### src/rtl/alu_seq.sv
// Registered valid/ready ALU (AND..SRA, SLT, flags); ALU_MUL_EN adds an iterative shift-add MUL on opcode 8.
// Latency 1 clk (MUL WIDTH+1); results hold while out_ready=0 and in_ready drops until the result drains.
module alu_seq #(
  parameter int WIDTH     = 8,
  parameter int SHIFT     = $clog2(WIDTH),
  parameter int OPERATION = 4
) (
  input  logic                 clk,
  input  logic                 rst_n,
  input  logic                 in_valid,
  output logic                 in_ready,
  input  logic [OPERATION-1:0] operation,
  input  logic [WIDTH-1:0]     x,
  input  logic [WIDTH-1:0]     y,
  input  logic [SHIFT-1:0]     shamt,
  input  logic                 carry_in,
  output logic                 out_valid,
  input  logic                 out_ready,
  output logic [WIDTH-1:0]     result,
  output logic                 carry,
  output logic                 overflow,
  output logic                 zero,
  output logic                 illegal
);

  localparam logic [1:0] IDLE = 2'd0;
  localparam logic [1:0] DONE = 2'd2;
`ifdef ALU_MUL_EN
  localparam logic [1:0] BUSY = 2'd1;
  localparam logic [OPERATION-1:0] OP_MUL = OPERATION'(8);
  localparam logic [SHIFT-1:0] CNT_INIT = SHIFT'(WIDTH - 1);
`endif

  localparam logic [OPERATION-1:0] OP_AND = OPERATION'(0);
  localparam logic [OPERATION-1:0] OP_OR  = OPERATION'(1);
  localparam logic [OPERATION-1:0] OP_XOR = OPERATION'(2);
  localparam logic [OPERATION-1:0] OP_ADD = OPERATION'(3);
  localparam logic [OPERATION-1:0] OP_SUB = OPERATION'(4);
  localparam logic [OPERATION-1:0] OP_SLL = OPERATION'(5);
  localparam logic [OPERATION-1:0] OP_SRL = OPERATION'(6);
  localparam logic [OPERATION-1:0] OP_SLT = OPERATION'(7);
  localparam logic [OPERATION-1:0] OP_SRA = OPERATION'(9);
  localparam logic [SHIFT:0]       WIDTH_L = (SHIFT + 1)'(WIDTH);

  logic [1:0]       state_q, state_d;
  logic [WIDTH-1:0] result_q, result_d;
  logic             carry_q, carry_d;
  logic             overflow_q, overflow_d;
  logic             zero_q, zero_d;
  logic             illegal_q, illegal_d;

`ifdef ALU_MUL_EN
  logic [WIDTH-1:0] mcand_q, mcand_d;
  logic [WIDTH-1:0] mplier_q, mplier_d;
  logic [WIDTH-1:0] acc_q, acc_d;
  logic [SHIFT-1:0] cnt_q, cnt_d;
  logic [WIDTH-1:0] acc_nxt;
`endif

  logic             accept;
  logic             op_is_mul;
  logic [WIDTH-1:0] op_res;
  logic             op_carry, op_ovf, op_illegal;
  logic [WIDTH:0]   add_ext;
  logic [WIDTH-1:0] diff;
  logic             shamt_big;

  assign in_ready  = (state_q == IDLE) | ((state_q == DONE) & out_ready);
  assign accept    = in_valid & in_ready;
  assign out_valid = (state_q == DONE);
  assign result    = result_q;
  assign carry     = carry_q;
  assign overflow  = overflow_q;
  assign zero      = zero_q;
  assign illegal   = illegal_q;

  // Only reachable when WIDTH is not a power of two.
  assign shamt_big = ({1'b0, shamt} >= WIDTH_L);
  assign add_ext   = {1'b0, x} + {1'b0, y} + (WIDTH + 1)'(carry_in);
  assign diff      = x - y;

  always_comb begin
    op_res     = '0;
    op_carry   = 1'b0;
    op_ovf     = 1'b0;
    op_illegal = 1'b0;
    op_is_mul  = 1'b0;
    case (operation)
      OP_AND: op_res = x & y;
      OP_OR:  op_res = x | y;
      OP_XOR: op_res = x ^ y;
      OP_ADD: begin
        op_res   = add_ext[WIDTH-1:0];
        op_carry = add_ext[WIDTH];
        op_ovf   = (x[WIDTH-1] == y[WIDTH-1]) && (add_ext[WIDTH-1] != x[WIDTH-1]);
      end
      OP_SUB: begin
        op_res   = diff;
        op_carry = (x >= y);
        op_ovf   = (x[WIDTH-1] != y[WIDTH-1]) && (diff[WIDTH-1] != x[WIDTH-1]);
      end
      OP_SLL: op_res = shamt_big ? '0 : (x << shamt);
      OP_SRL: op_res = shamt_big ? '0 : (x >> shamt);
      OP_SLT: op_res = {{(WIDTH-1){1'b0}}, ($signed(x) < $signed(y))};
      OP_SRA: op_res = shamt_big ? {WIDTH{x[WIDTH-1]}} : $unsigned($signed(x) >>> shamt);
`ifdef ALU_MUL_EN
      OP_MUL: op_is_mul = 1'b1;
`endif
      default: op_illegal = 1'b1;
    endcase
  end

  always_comb begin
    state_d    = state_q;
    result_d   = result_q;
    carry_d    = carry_q;
    overflow_d = overflow_q;
    zero_d     = zero_q;
    illegal_d  = illegal_q;
`ifdef ALU_MUL_EN
    mcand_d  = mcand_q;
    mplier_d = mplier_q;
    acc_d    = acc_q;
    cnt_d    = cnt_q;
    acc_nxt  = acc_q + (mplier_q[0] ? mcand_q : '0);
`endif
    if (accept) begin
      if (op_is_mul) begin
`ifdef ALU_MUL_EN
        state_d  = BUSY;
        mcand_d  = x;
        mplier_d = y;
        acc_d    = '0;
        cnt_d    = CNT_INIT;
`endif
      end else begin
        state_d    = DONE;
        result_d   = op_res;
        carry_d    = op_carry;
        overflow_d = op_ovf;
        zero_d     = (op_res == '0);
        illegal_d  = op_illegal;
      end
    end else if ((state_q == DONE) && out_ready) begin
      state_d = IDLE;
    end
`ifdef ALU_MUL_EN
    // One partial product per clock; accept and BUSY are mutually exclusive.
    if (state_q == BUSY) begin
      acc_d    = acc_nxt;
      mcand_d  = mcand_q << 1;
      mplier_d = mplier_q >> 1;
      cnt_d    = cnt_q - 1'b1;
      if (cnt_q == '0) begin
        state_d    = DONE;
        result_d   = acc_nxt;
        carry_d    = 1'b0;
        overflow_d = 1'b0;
        zero_d     = (acc_nxt == '0);
        illegal_d  = 1'b0;
      end
    end
`endif
  end

  always_ff @(posedge clk or negedge rst_n) begin
    if (!rst_n) begin
      state_q    <= IDLE;
      result_q   <= '0;
      carry_q    <= 1'b0;
      overflow_q <= 1'b0;
      zero_q     <= 1'b0;
      illegal_q  <= 1'b0;
`ifdef ALU_MUL_EN
      mcand_q  <= '0;
      mplier_q <= '0;
      acc_q    <= '0;
      cnt_q    <= '0;
`endif
    end else begin
      state_q    <= state_d;
      result_q   <= result_d;
      carry_q    <= carry_d;
      overflow_q <= overflow_d;
      zero_q     <= zero_d;
      illegal_q  <= illegal_d;
`ifdef ALU_MUL_EN
      mcand_q  <= mcand_d;
      mplier_q <= mplier_d;
      acc_q    <= acc_d;
      cnt_q    <= cnt_d;
`endif
    end
  end

endmodule
### config.mk
export PLATFORM = asap7
export DESIGN_NAME = alu_seq
export DESIGN_NICKNAME = d
export VERILOG_FILES = /design/src/rtl/alu_seq.sv
export SDC_FILE = /design/constraint.sdc
export NUM_CORES = 1
export LEC_CHECK = 0
export CELL_PAD_IN_SITES_DETAIL_PLACEMENT = 2
export CELL_PAD_IN_SITES_GLOBAL_PLACEMENT = 2
export CORE_ASPECT_RATIO = 2
export CORE_MARGIN = 1
export CORE_UTILIZATION = 41
export CORNER = TC
export CTS_CLUSTER_SIZE = 8
export DETAILED_ROUTE_END_ITERATION = 16
export DONT_BUFFER_PORTS = 1
export GPL_TIMING_DRIVEN = 0
export PLACE_DENSITY = 0.94
export SYNTH_ARGS = -nofsm -noshare
export SYNTH_HDL_FRONTEND = slang
export SYNTH_SLANG_ARGS = --single-unit
### constraint.sdc
# times in ps, capacitances in fF
create_clock -name clk -period 410 [get_ports clk]
set_input_delay 82 -clock clk [delete_from_list [all_inputs] [get_ports clk]]
set_output_delay 82 -clock clk [all_outputs]
set_load 2 [all_outputs]
### Word-level counts from Yosys, hierarchy flattened

Cells that the tools add are included.

* register bits after elaboration: 14
* input port bits: 28
* output and inout port bits: 14
* logic and storage cells: 47

* mux-type cells: 6
* bitwise operators: 6
* eq/ne operators: 13
* reductions and logical operators: 8
* shifts and indexed selects: 3
* $add $sub $neg: 3
* magnitude comparators: 2

Operators with widths (number)
* $pmux 8 s9: 1
* $eq 4x3->1 const B: 4
* $add 8x8->9: 1
* $add 9x1->9: 1
* $reduce_or 9->1: 1
* $and 8x8->8: 1
* $eq 4x2->1 const B: 2
* $ge 8x8->1: 1
* $logic_not 8->1: 1
* $lt 8x8->1: 1
* $or 8x8->8: 1
* $shl 8x3->8: 1
* $shr 8x3->8: 1
* $sshr 8x3->8: 1
* $sub 8x8->8: 1
* $xor 8x8->8: 1
* $eq 4x1->1 const B: 1
* $eq 4x4->1 const B: 1
* $logic_not 4->1: 1
* $mux 2: 2
* $pmux 1 s2: 2
* $logic_and 1x1->1: 3
* $ne 1x1->1: 3
* $and 1x1->1: 2
* other kinds (6): 6

### Logic depth before layout (Yosys ltp)

Gate-level depths: netlist (run 1).

* depth in word-level cells: 5
* depth in mapped cells: 10
* mapped depth without buffers: 10

### Worst setup path before layout (run 1)

Ideal clock, no wire load.

* kind: input to register
* from: input x[0]
* to: register zero_q, in the netlist zero
* data arrival time: 357.1 ps
* required time: 388.5 ps
* slack: 31.3 ps
* setup time: 21.5 ps
* stages: 10
* buffers on the path: 0
* cell sequence: FAx1 -> INVx1 -> FAx1 -> OAI21x1 -> AO221x1 -> OA211x2 -> XNOR2x1 -> AOI221x1 -> AND5x1 -> AO32x2

* longest elaborated chain between the ends: 4
* elaborated cells between the ends (all ways): 12
* those cells by class: 3 x add/sub; 1 x order compare; 3 x shift; 1 x mux; 3 x bitwise; 1 x reduce/logical

RTL lines
* start, declared: line 13 `input logic [WIDTH-1:0] x,`
* $add 8x8->9: line 79 `assign add_ext = {1'b0, x} + {1'b0, y} + (WIDTH + 1)'(carry_in);`
* $add 9x1->9: line 79
* $pmux 8 s9 (*): line 88 `case (operation)`
* $logic_not 8->1 (*): line 141 `zero_d = (op_res == '0);`
* end signal, assigned: line 185 `zero_q <= zero_d;`
* end, declared: line 49 `logic zero_q, zero_d;`

Every way passes the cells marked *; elsewhere a longest branch is shown, timed or not.
A chain may end at the register's enable or synchronous reset.

### Worst setup path after layout (run 1)

Same ends and word-level chain as after synthesis.

==> results of run 1 <==
path summary, 6_finish.rpt:
kind | end | slack, ps | depth (start not counted)
worst min register to register | result[2]$_DFFE_PN0P_ | 60 | 1
max in group asynchronous | carry$_DFFE_PN0P_ | 389 | 0
worst max register to register | zero$_DFFE_PN0P_ | 141 | 6
worst min-delay path | result[3]$_DFFE_PN0P_ | 7 | 0
worst max-delay path | zero$_DFFE_PN0P_ | 42 | 10
min in group clk | state_q[1]$_DFFE_PN0P_ | 33 | 2
state kept, by name (all words and copies together), names as in the netlist:
signal and count:
zero 1, overflow 1, carry 1, illegal 1, state_q 1, result 8
power breakdown:
part | switching [mW] | total (mW) | leakage, nW | internal, mW
Clock | 0.0119 | 0.0275 | 0.426 | 0.0155
Sequential | 0.00224 | 0.0407 | 2.30 | 0.0385
Combinational | 0.0576 | 0.110 | 26.0 | 0.0523
Total | 0.0718 | 0.178 | 28.7 | 0.106
cells in the mapped netlist, drive strengths merged (2+ instances only):
library cell / instances / area [sq um]
AO211: 2 / 0.4666
AO221: 7 / 1.050
OA222: 2 / 0.3499
NAND3: 2 / 0.3208
DFFASRHQN: 13 / 4.928
AND5: 4 / 0.4666
OA21: 20 / 2.041
AO21: 33 / 2.887
XNOR2: 19 / 3.091
OAI21: 5 / 0.5832
NOR3: 2 / 0.3208
FA: 3 / 0.6124
BUF: 27 / 2.770
AO32: 2 / 0.2479
AO22: 4 / 0.5395
AOI221: 6 / 1.225
AND2: 14 / 1.225
MAJ: 9 / 1.181
OR4: 6 / 0.6124
OA22: 2 / 0.2916
AOI21: 6 / 0.6998
AOI22: 3 / 0.4374
INV: 42 / 2.027
AND4: 7 / 0.7144
NOR2: 10 / 0.8748
OR3: 7 / 0.6124
OA211: 21 / 2.449
NAND2: 33 / 2.887
OR2: 4 / 0.3499
AND3: 4 / 0.3499
layer usage:
metal | wire (um) | part of all wire | vias to the layer above
M6 | 0 | 0 | 0
M7 | 0 | 0 | -
M3 | 593 | 0.56 | 169
M5 | 26 | 0.025 | 0
M4 | 78 | 0.074 | 22
M1 | - | - | 1178
M2 | 354 | 0.34 | 1827
metrics by stage:
step,area [sq um],setup slack (ps),utilization
6_report,41.64,42.04,0.4570
5_1_grt,41.64,37.71,0.4570
4_1_cts,41.64,44.88,0.4570
3_5_place_dp,41.26,-7.870,0.4528
3_3_place_gp,41.26,3.118,0.4528
2_1_floorplan,38.35,31.35,-
cell type report:
class / instances / area (sq um) / area share
multi-input combinational: 244 / 28.05 / 0.6737
sequential: 13 / 4.928 / 0.1183
tap: 100 / 2.916 / 0.07003
buffer: 27 / 2.770 / 0.06653
inverter: 42 / 2.027 / 0.04867
tie: 13 / 0.5686 / 0.01366
clock buffer: 4 / 0.3791 / 0.009104
logic make-up (layout without fill, tap and decap cells):
| logic type | after synthesis | count (layout) | share of synthesized area |
|---|---|---|---|
| compound gates | 118 | 118 | 0.3739 |
| buf+inv | 69 | 73 | 0.1268 |
| other cells | 1 | 13 | 0.001157 |
| fa+ha+maj | 12 | 12 | 0.04742 |
| simple gates | 94 | 94 | 0.2344 |
| flops | 13 | 13 | 0.1303 |
| xor+xnor | 20 | 20 | 0.08597 |
==> qor.txt, run 1 <==
Startpoint types - input port
Final setup viols - 0
Hold Crit Class - input port to async pin
Final hold vios - 0
Crit path arrival time - 399 ps
Worst-Margin Slew - 97.88 ps
Pwr dens - 4278 nW/um^2
Core ar. - 91.13 sq um
Fin Setup TNS - 0 ps
CTS tree - done
M3 GRT Util - 0.2182
M4 Use GR - 0.01715
FF-to-FF Start - state_q[1]$_DFFE_PN0P_
CP max FO - 6
Worst-Skew Late Latency - 48 ps
Period utilization - 0.8975
Placement Rows - 50
Worst setup path start - x[0]
Synth Instances - 327
Critical path's top delay family - compound AO/OA/AOI/OAI gates
CTS sink cnt - 13
Area grow syn2layout - 10.10%
Tot GR Track Use - 0.09142
Yosys warnings - 1
WHS - 6.892 ps
Worst VDD drop - 0.001256 V
Ant diodes - 0
CTS H-tree lvls - 1
Critical path type - input port to register
First-pass GRT wire length - 1.610 mm
Clk buf depth - 2
Commonest non-fill, non-tap cells in the layout - INVx1, NAND2x1, AO21x1, OA211x2, OA21x2
Clock slew at reported path FFs - 17 ps
Buf/Inv on CP - 1
Post_cts resized - 0
DRC - 0
RSZ-0062 raised after global routing - false
Filler cells - 641
Largest net degree at the start of global routing - 14
CP required - 441 ps
Worst setup EP type - register
Placed instance count - 439
Die Y - 15.58 um
Outcome - complete, no violations
Slowest CP cell - AND5x1
Post-CTS setup buffer count - 0
Mean Syn Cell Area - 0.1157 sq um
Register area share after synthesis - 0.1303
Vias in the first global route - 3,065
TritonCTS Buffers - 3
Peak Freq - 2718 MHz
Initial DRC Count - 51
Root buffer cell - BUFx4
Port Buf Inserts - 0
Final ANT Viol Nets - 0
Max cap viols - 0
Leakage Power - 28.68 nW
Routed WL - 1.053 mm
Tot Pwr - 178.1 uW
Count of cell types in the netlist - 49
Die Wd - 8.791 um
Cell area after synthesis - 37.82 sq um
Synth async-reset ratio - 1.000
Share of layout cells above drive strength 1 - 0.3965
Seq cells post-synth - 13
CP max stage delay - 45 ps
GR Util M2 - 0.1847
CTS Hold Bufs - 0
Minimum clock period - 368.0 ps
Dpl hpwl - 872.8 um
Commonest non-fill, non-tap cell in the layout - INVx1
Slew Viols, Final - 0
Non-Filler Instances - 443
Routability congestion estimate - 0.5733
Io pins - 42
Crit-path most repeated cell - FAx1
Remaining Overflow, GRT - 0
Final Skew - 1.090 ps
Avg WL per Cell - 2.377 um
Vias per cell - 7.214
Max-slew headroom - 0.6941
Initial core utilization - 0.4150
Critical-path cell list - FAx1 > INVx1 > FAx1 > OAI21x1 > AO221x1 > OA211x2 > XNOR2x1 > AOI221x1 > AND5x1 > AO32x2
DRT Pass-1 Iters - 2
Die area - 137.0 sq um
Main synth FF type - DFFASRHQNx1
Layout Nets - 375
Global route hottest layer - M3
Via count - 3,196
Note: power is estimated with default switching activity, not from simulation.
==> inputs of run 2 (changes only) <==
ABC_AREA = 1   (was default)
CORE_UTILIZATION = 40   (was 41)
==> run 2 against run 1 <==
  * Clock skew grew 0.63 ps
  * Synthesized cell count rose by 31%
  * Highest routed layer unchanged
  * Register-to-register slack improved by 19 ps
  * Routed wire length grew 14%
  * Core utilization down 0.70 points
  * Clock-buffer cell count unchanged
  * Critical path depth grew 2
  * Largest cell class unchanged
  * Sequential share of layout area fell by 1.7 points
==> qor.txt, run 2 <==
Routability congestion estimate - 0.5435
DRT Pass-1 Iters - 2
Cell area after synthesis - 44.48 sq um
Initial DRC Count - 34
Count of cell types in the netlist - 31
Via count - 3,361
Register area share after synthesis - 0.1108
Critical path type - input port to register
Max-slew headroom - 0.6735
First-pass GRT wire length - 1.878 mm
Fin Setup TNS - 0 ps
CTS Hold Bufs - 0
CTS tree - done
Final setup viols - 0
Period utilization - 0.7709
Clock slew at reported path FFs - 17 ps
Mean Syn Cell Area - 0.1039 sq um
Synth async-reset ratio - 1.000
Area grow syn2layout - 9.111%
M3 WL - 778 um
Pwr dens - 3697 nW/um^2
Final Skew - 1.724 ps
FF-to-FF Start - state_q[1]$_DFFE_PN0P_
Layout Nets - 476
Minimum clock period - 316.1 ps
Post-CTS setup buffer count - 0
Synth Instances - 428
RSZ-0062 raised after global routing - false
Ant diodes - 0
Avg WL per Cell - 2.170 um
Tot GR Track Use - 0.09482
CP max stage delay - 32 ps
Final hold vios - 0
Post-layout util - 0.4500
Peak Freq - 3164 MHz
Most frequent cell after synthesis - NAND2x1
Max reg flops - 8
CP max FO - 6
CTS H-tree lvls - 1
Cell count of the worst reg-to-reg path - 7
Leakage Power - 33.57 nW
Vias in the first global route - 3,732
Worst-Margin Slew - 104.5 ps
Dpl hpwl - 1.110 mm
TritonCTS Buffers - 3
Slowest CP cell - FAx1
DRC - 0
Routed wire length on M4 - 65 um
Post_cts resized - 0
Slew Viols, Final - 0
Vias per cell - 6.089
Critical-path cell list - BUFx2 > INVx2 > FAx1 > INVx1 > NOR2x1 > OAI21x1 > OAI21x1 > AND3x1 > NOR2x1 > NOR2x1 > OA21x2 > AO21x1
Routed WL - 1.198 mm
Yosys warnings - 1
Remaining Overflow, GRT - 0
R2R setup slack - 160 ps
CTS sink cnt - 13
Root buffer cell - BUFx4
Critical R2R Capture - illegal$_DFFE_PN0P_
CP required - 442 ps
Worst-Skew Late Latency - 49 ps
Worst VDD drop - 0.0005918 V
Final ANT Viol Nets - 0
Main synth FF type - DFFASRHQNx1
Die area - 159.9 sq um
Startpoint types - input port
Placement Rows - 54
Share of layout cells above drive strength 1 - 0.1847
Synth top area cells - NAND2x1, OAI21x1, DFFASRHQNx1
Worst setup EP type - register
Core ar. - 107.9 sq um
Commonest non-fill, non-tap cell in the layout - NAND2x1
Synth top area share - 0.1396
Initial core utilization - 0.4124
Synth area leader - NAND2x1
Seq cells post-synth - 13
Outcome - complete, no violations
Hold Crit Class - input port to async pin
Io pins - 42
Wire length on M2 - 317 um
Crit-path most repeated cell - NOR2x1
Max cap viols - 0
Die Wd - 9.456 um
Commonest non-fill, non-tap cells in the layout - NAND2x1, INVx1, NOR2x1, OAI21x1, AOI21x1
Crit path arrival time - 348 ps
Synth cell count leaders - NAND2x1, INVx1, NOR2x1
Clk buf depth - 2
Port Buf Inserts - 0
Largest net degree at the start of global routing - 14
Die Y - 16.91 um
[run 2: cell types whose count changed after synthesis, moves of 14 or more]
cell     before  now
OA211x2      21    0
NAND3x1       2   16
AOI21x1       6   29
OAI21x1       5   43
NOR2x1       10   56
INVx1        36   64
NAND2x1      33   71
[run 2: stage by stage]
step	power (mW)	setup slack, ps	instance area [sq um]	hold WS (ps)	instances
CTS	0.1804	96.29	48.54	6.240	552
global route	0.1873	84.22	48.54	4.697	552
finish	0.1794	93.94	48.54	6.543	552
detailed placement	0.1532	40.08	48.16	57.22	548
global placement	0.1500	50.97	48.16	56.40	548
floorplan	0.1395	75.19	45.01	54.76	440
[run 2: cell type report]
cell class,instances,area (sq um)
tie,13,0.5686
sequential,13,4.928
clock buffer,4,0.3791
buffer,19,1.604
tap,108,3.149
fill,791,59.33
multi-input combinational,325,34.74
inverter,70,3.164
[run 2: worst max path at each step]
stage | startpoint | to | cells past startpoint
final | x[1] | carry$_DFFE_PN0P_ | 12
after CTS | x[1] | carry$_DFFE_PN0P_ | 12
after global placement | x[1] | zero$_DFFE_PN0P_ | 13
after floorplan | x[1] | carry$_DFFE_PN0P_ | 12
after detailed placement | x[1] | zero$_DFFE_PN0P_ | 13
after global routing | x[1] | carry$_DFFE_PN0P_ | 12
[run 2: logic make-up (layout without fill, tap and decap cells)]
| logic type | after synthesis | in the layout | synth area share |
|---|---|---|---|
| flip-flops | 13 | 13 | 0.1108 |
| other | 1 | 13 | 0.0009833 |
| AND/OR/NAND/NOR | 193 | 193 | 0.4304 |
| buffers and inverters | 89 | 93 | 0.1072 |
| adder cells (fa/ha/maj) | 5 | 5 | 0.01967 |
| AO/OA/AOI/OAI | 116 | 116 | 0.2914 |
| XOR/XNOR | 11 | 11 | 0.03966 |
[run 2: worst max-delay path: cells and delay by family]
kind / cells / cell delay [ps]
simple gates: 4 / 78
fa+ha+maj: 1 / 32
buf+inv: 3 / 72
compound gates: 4 / 81
[run 2: per-layer routing]
layer	track usage	vias to the layer above	share of wire
M4	0.02021	24	0.054
M3	0.2660	116	0.65
M5	0.02309	0	0.030
M1	-	1375	-
M2	0.1336	1846	0.26
M7	0	-	0
M6	0	0	0
[run 2: power by group]
part           total [mW]  switching (mW)  internal [mW]  leakage (nW)
clock network      0.0275          0.0119         0.0155         0.426
registers          0.0382         0.00352         0.0346          2.09
logic               0.114          0.0729         0.0408          31.1
==> inputs of run 3 (changes only) <==
clock period = 310 ps   (was 410 ps; I/O delays follow)
==> run 3 against run 2 <==
  * Power up 34%
  * Global-route usage up 0.42 points
  * Register-to-register slack worse by 110 ps
  * Core utilization up 0.095 points
  * Via count grew 0.30%
  * Flip-flop and latch count did not move
  * Final cell count grew 0.18%
  * Non-clock buffer count up 1
  * Combinational power up 34%
==> qor.txt, run 3 (same netlist as run 2, synthesis figures left out) <==
Wire length on M2 - 351 um
CTS H-tree lvls - 1
Post-CTS setup buffer count - 0
Die area - 159.9 sq um
Final Skew - 1.652 ps
Cell Area, Placed - 48.19 sq um
Slowest CP cell - NAND2x1
CP max stage delay - 37 ps
Die Wd - 9.456 um
Initial core utilization - 0.4124
Placement Rows - 54
CTS Hold Bufs - 1
Routed WL - 1.249 mm
Placed instance count - 548
Max-slew headroom - 0.6680
Design area - 48.64 sq um
Non-Filler Instances - 553
Outcome - complete, no violations
Core ar. - 107.9 sq um
CTS sink cnt - 13
Clock slew at reported path FFs - 17 ps
Final hold vios - 0
TritonCTS Buffers - 3
Initial DRC Count - 25
Hold Crit Class - input port to async pin
Critical-path cell list - BUFx3 > INVx1 > NAND2x1 > NAND2x1 > INVx1 > NAND3x1 > NAND2x1 > AOI21x1 > NAND2x1 > NOR2x1 > NAND3x1 > OAI21x1
FF-to-FF Start - state_q[1]$_DFFE_PN0P_
Routability congestion estimate - 0.5434
Tot GR Track Use - 0.09897
Worst-Margin Slew - 106.2 ps
Commonest non-fill, non-tap cell in the layout - NAND2x1
Vias in the first global route - 3,730
Max layer used - M5
M3 WL - 814 um
Routed wire length on M4 - 51 um
Pwr dens - 4934 nW/um^2
Period utilization - 0.9438
CP required - 340 ps
Crit-path most repeated cell - NAND2x1
Dpl hpwl - 1.155 mm
Clk buf depth - 2
Final ANT Viol Nets - 0
Peak Freq - 3418 MHz
Minimum clock period - 292.6 ps
Layout Nets - 477
Startpoint types - input port
Filler cells - 776
Worst setup EP type - register
DRC - 0
Slew Viols, Final - 0
Commonest non-fill, non-tap cells in the layout - NAND2x1, INVx1, NOR2x1, OAI21x1, AOI21x1
Max cap viols - 0
Max reg flops - 8
RSZ-0062 raised after global routing - false
Critical path type - input port to register
Final setup viols - 0
Largest net degree at the start of global routing - 14
Avg WL per Cell - 2.259 um
Worst-Skew Late Latency - 49 ps
Port Buf Inserts - 0
Worst VDD drop - 0.0008755 V
First-pass GRT wire length - 1.941 mm
Io pins - 42
Area grow syn2layout - 9.340%
Ant diodes - 0
Worst setup path start - x[7]
Root buffer cell - BUFx4
Vias per cell - 6.096
CTS tree - done
Post_cts resized - 0
Share of layout cells above drive strength 1 - 0.1865
Crit path arrival time - 322 ps
Via count - 3,371
CP max FO - 8
DRT Pass-1 Iters - 2
Leakage Power - 33.70 nW
Remaining Overflow, GRT - 0
Die Y - 16.91 um
[run 3: cell count changes in the layout (fill, tap and decap cells not counted)]
| cell | before | now |
|---|---|---|
| INVx3 | 1 | 2 |
| BUFx3 | 7 | 8 |
| INVx2 | 5 | 4 |
[run 3: per-layer routing]
| layer | global-route usage | up-vias |
|---|---|---|
| M1 | - | 1377 |
| M2 | 0.1448 | 1890 |
| M4 | 0.01684 | 23 |
| M3 | 0.2788 | 81 |
| M5 | 0.02076 | 0 |
| M7 | 0 | - |
| M6 | 0 | 0 |
[run 3: metrics by stage]
step	total power [mW]	TNS (ps)	hold WS [ps]	util	setup slack, ps
floorplan	0.1847	0	40.84	-	3.009
global placement	0.1984	-60.97	41.08	0.4467	-25.71
detailed placement	0.2038	-92.82	41.10	0.4467	-37.61
CTS	0.2409	0	13.42	0.4509	19.73
global route	0.2498	0	13.55	0.4509	7.682
finish	0.2400	0	13.30	0.4509	17.41
[run 3: area by class of cell]
cell class	instances	area, sq um	share of cell area
Tap cell	108	3.149	0.06475
Buffer	19	1.618	0.03327
Clock buffer	4	0.3791	0.007794
Inverter	70	3.178	0.06535
Multi-Input combinational cell	325	34.74	0.7143
Tie cell	13	0.5686	0.01169
Sequential cell	13	4.928	0.1013
Timing Repair Buffer	1	0.07290	0.001499
[run 3: path summary, 6_finish.rpt]
| check | slack (ps) | endpoint | depth (start not counted) |
|---|---|---|---|
| min in group clk | 16 | state_q[1]$_DFFE_PN0P_ | 1 |
| worst max-delay path | 17 | zero$_DFFE_PN0P_ | 12 |
| worst max register to register | 52 | illegal$_DFFE_PN0P_ | 7 |
| worst min-delay path | 13 | state_q[1]$_DFFE_PN0P_ | 1 |
| max in group asynchronous | 281 | illegal$_DFFE_PN0P_ | 1 |
| worst min register to register | 57 | illegal$_DFFE_PN0P_ | 1 |
[run 3: worst max-delay path: cells and delay by family]
kind	cells	cell delay [ps]
buf+inv	3	80
compound gates	2	31
simple gates	7	143
[run 3: where the power goes]
group	switching [mW]	internal (mW)
clock	0.0159	0.0205
combinational	0.0985	0.0543
sequential	0.00485	0.0458
total	0.119	0.121
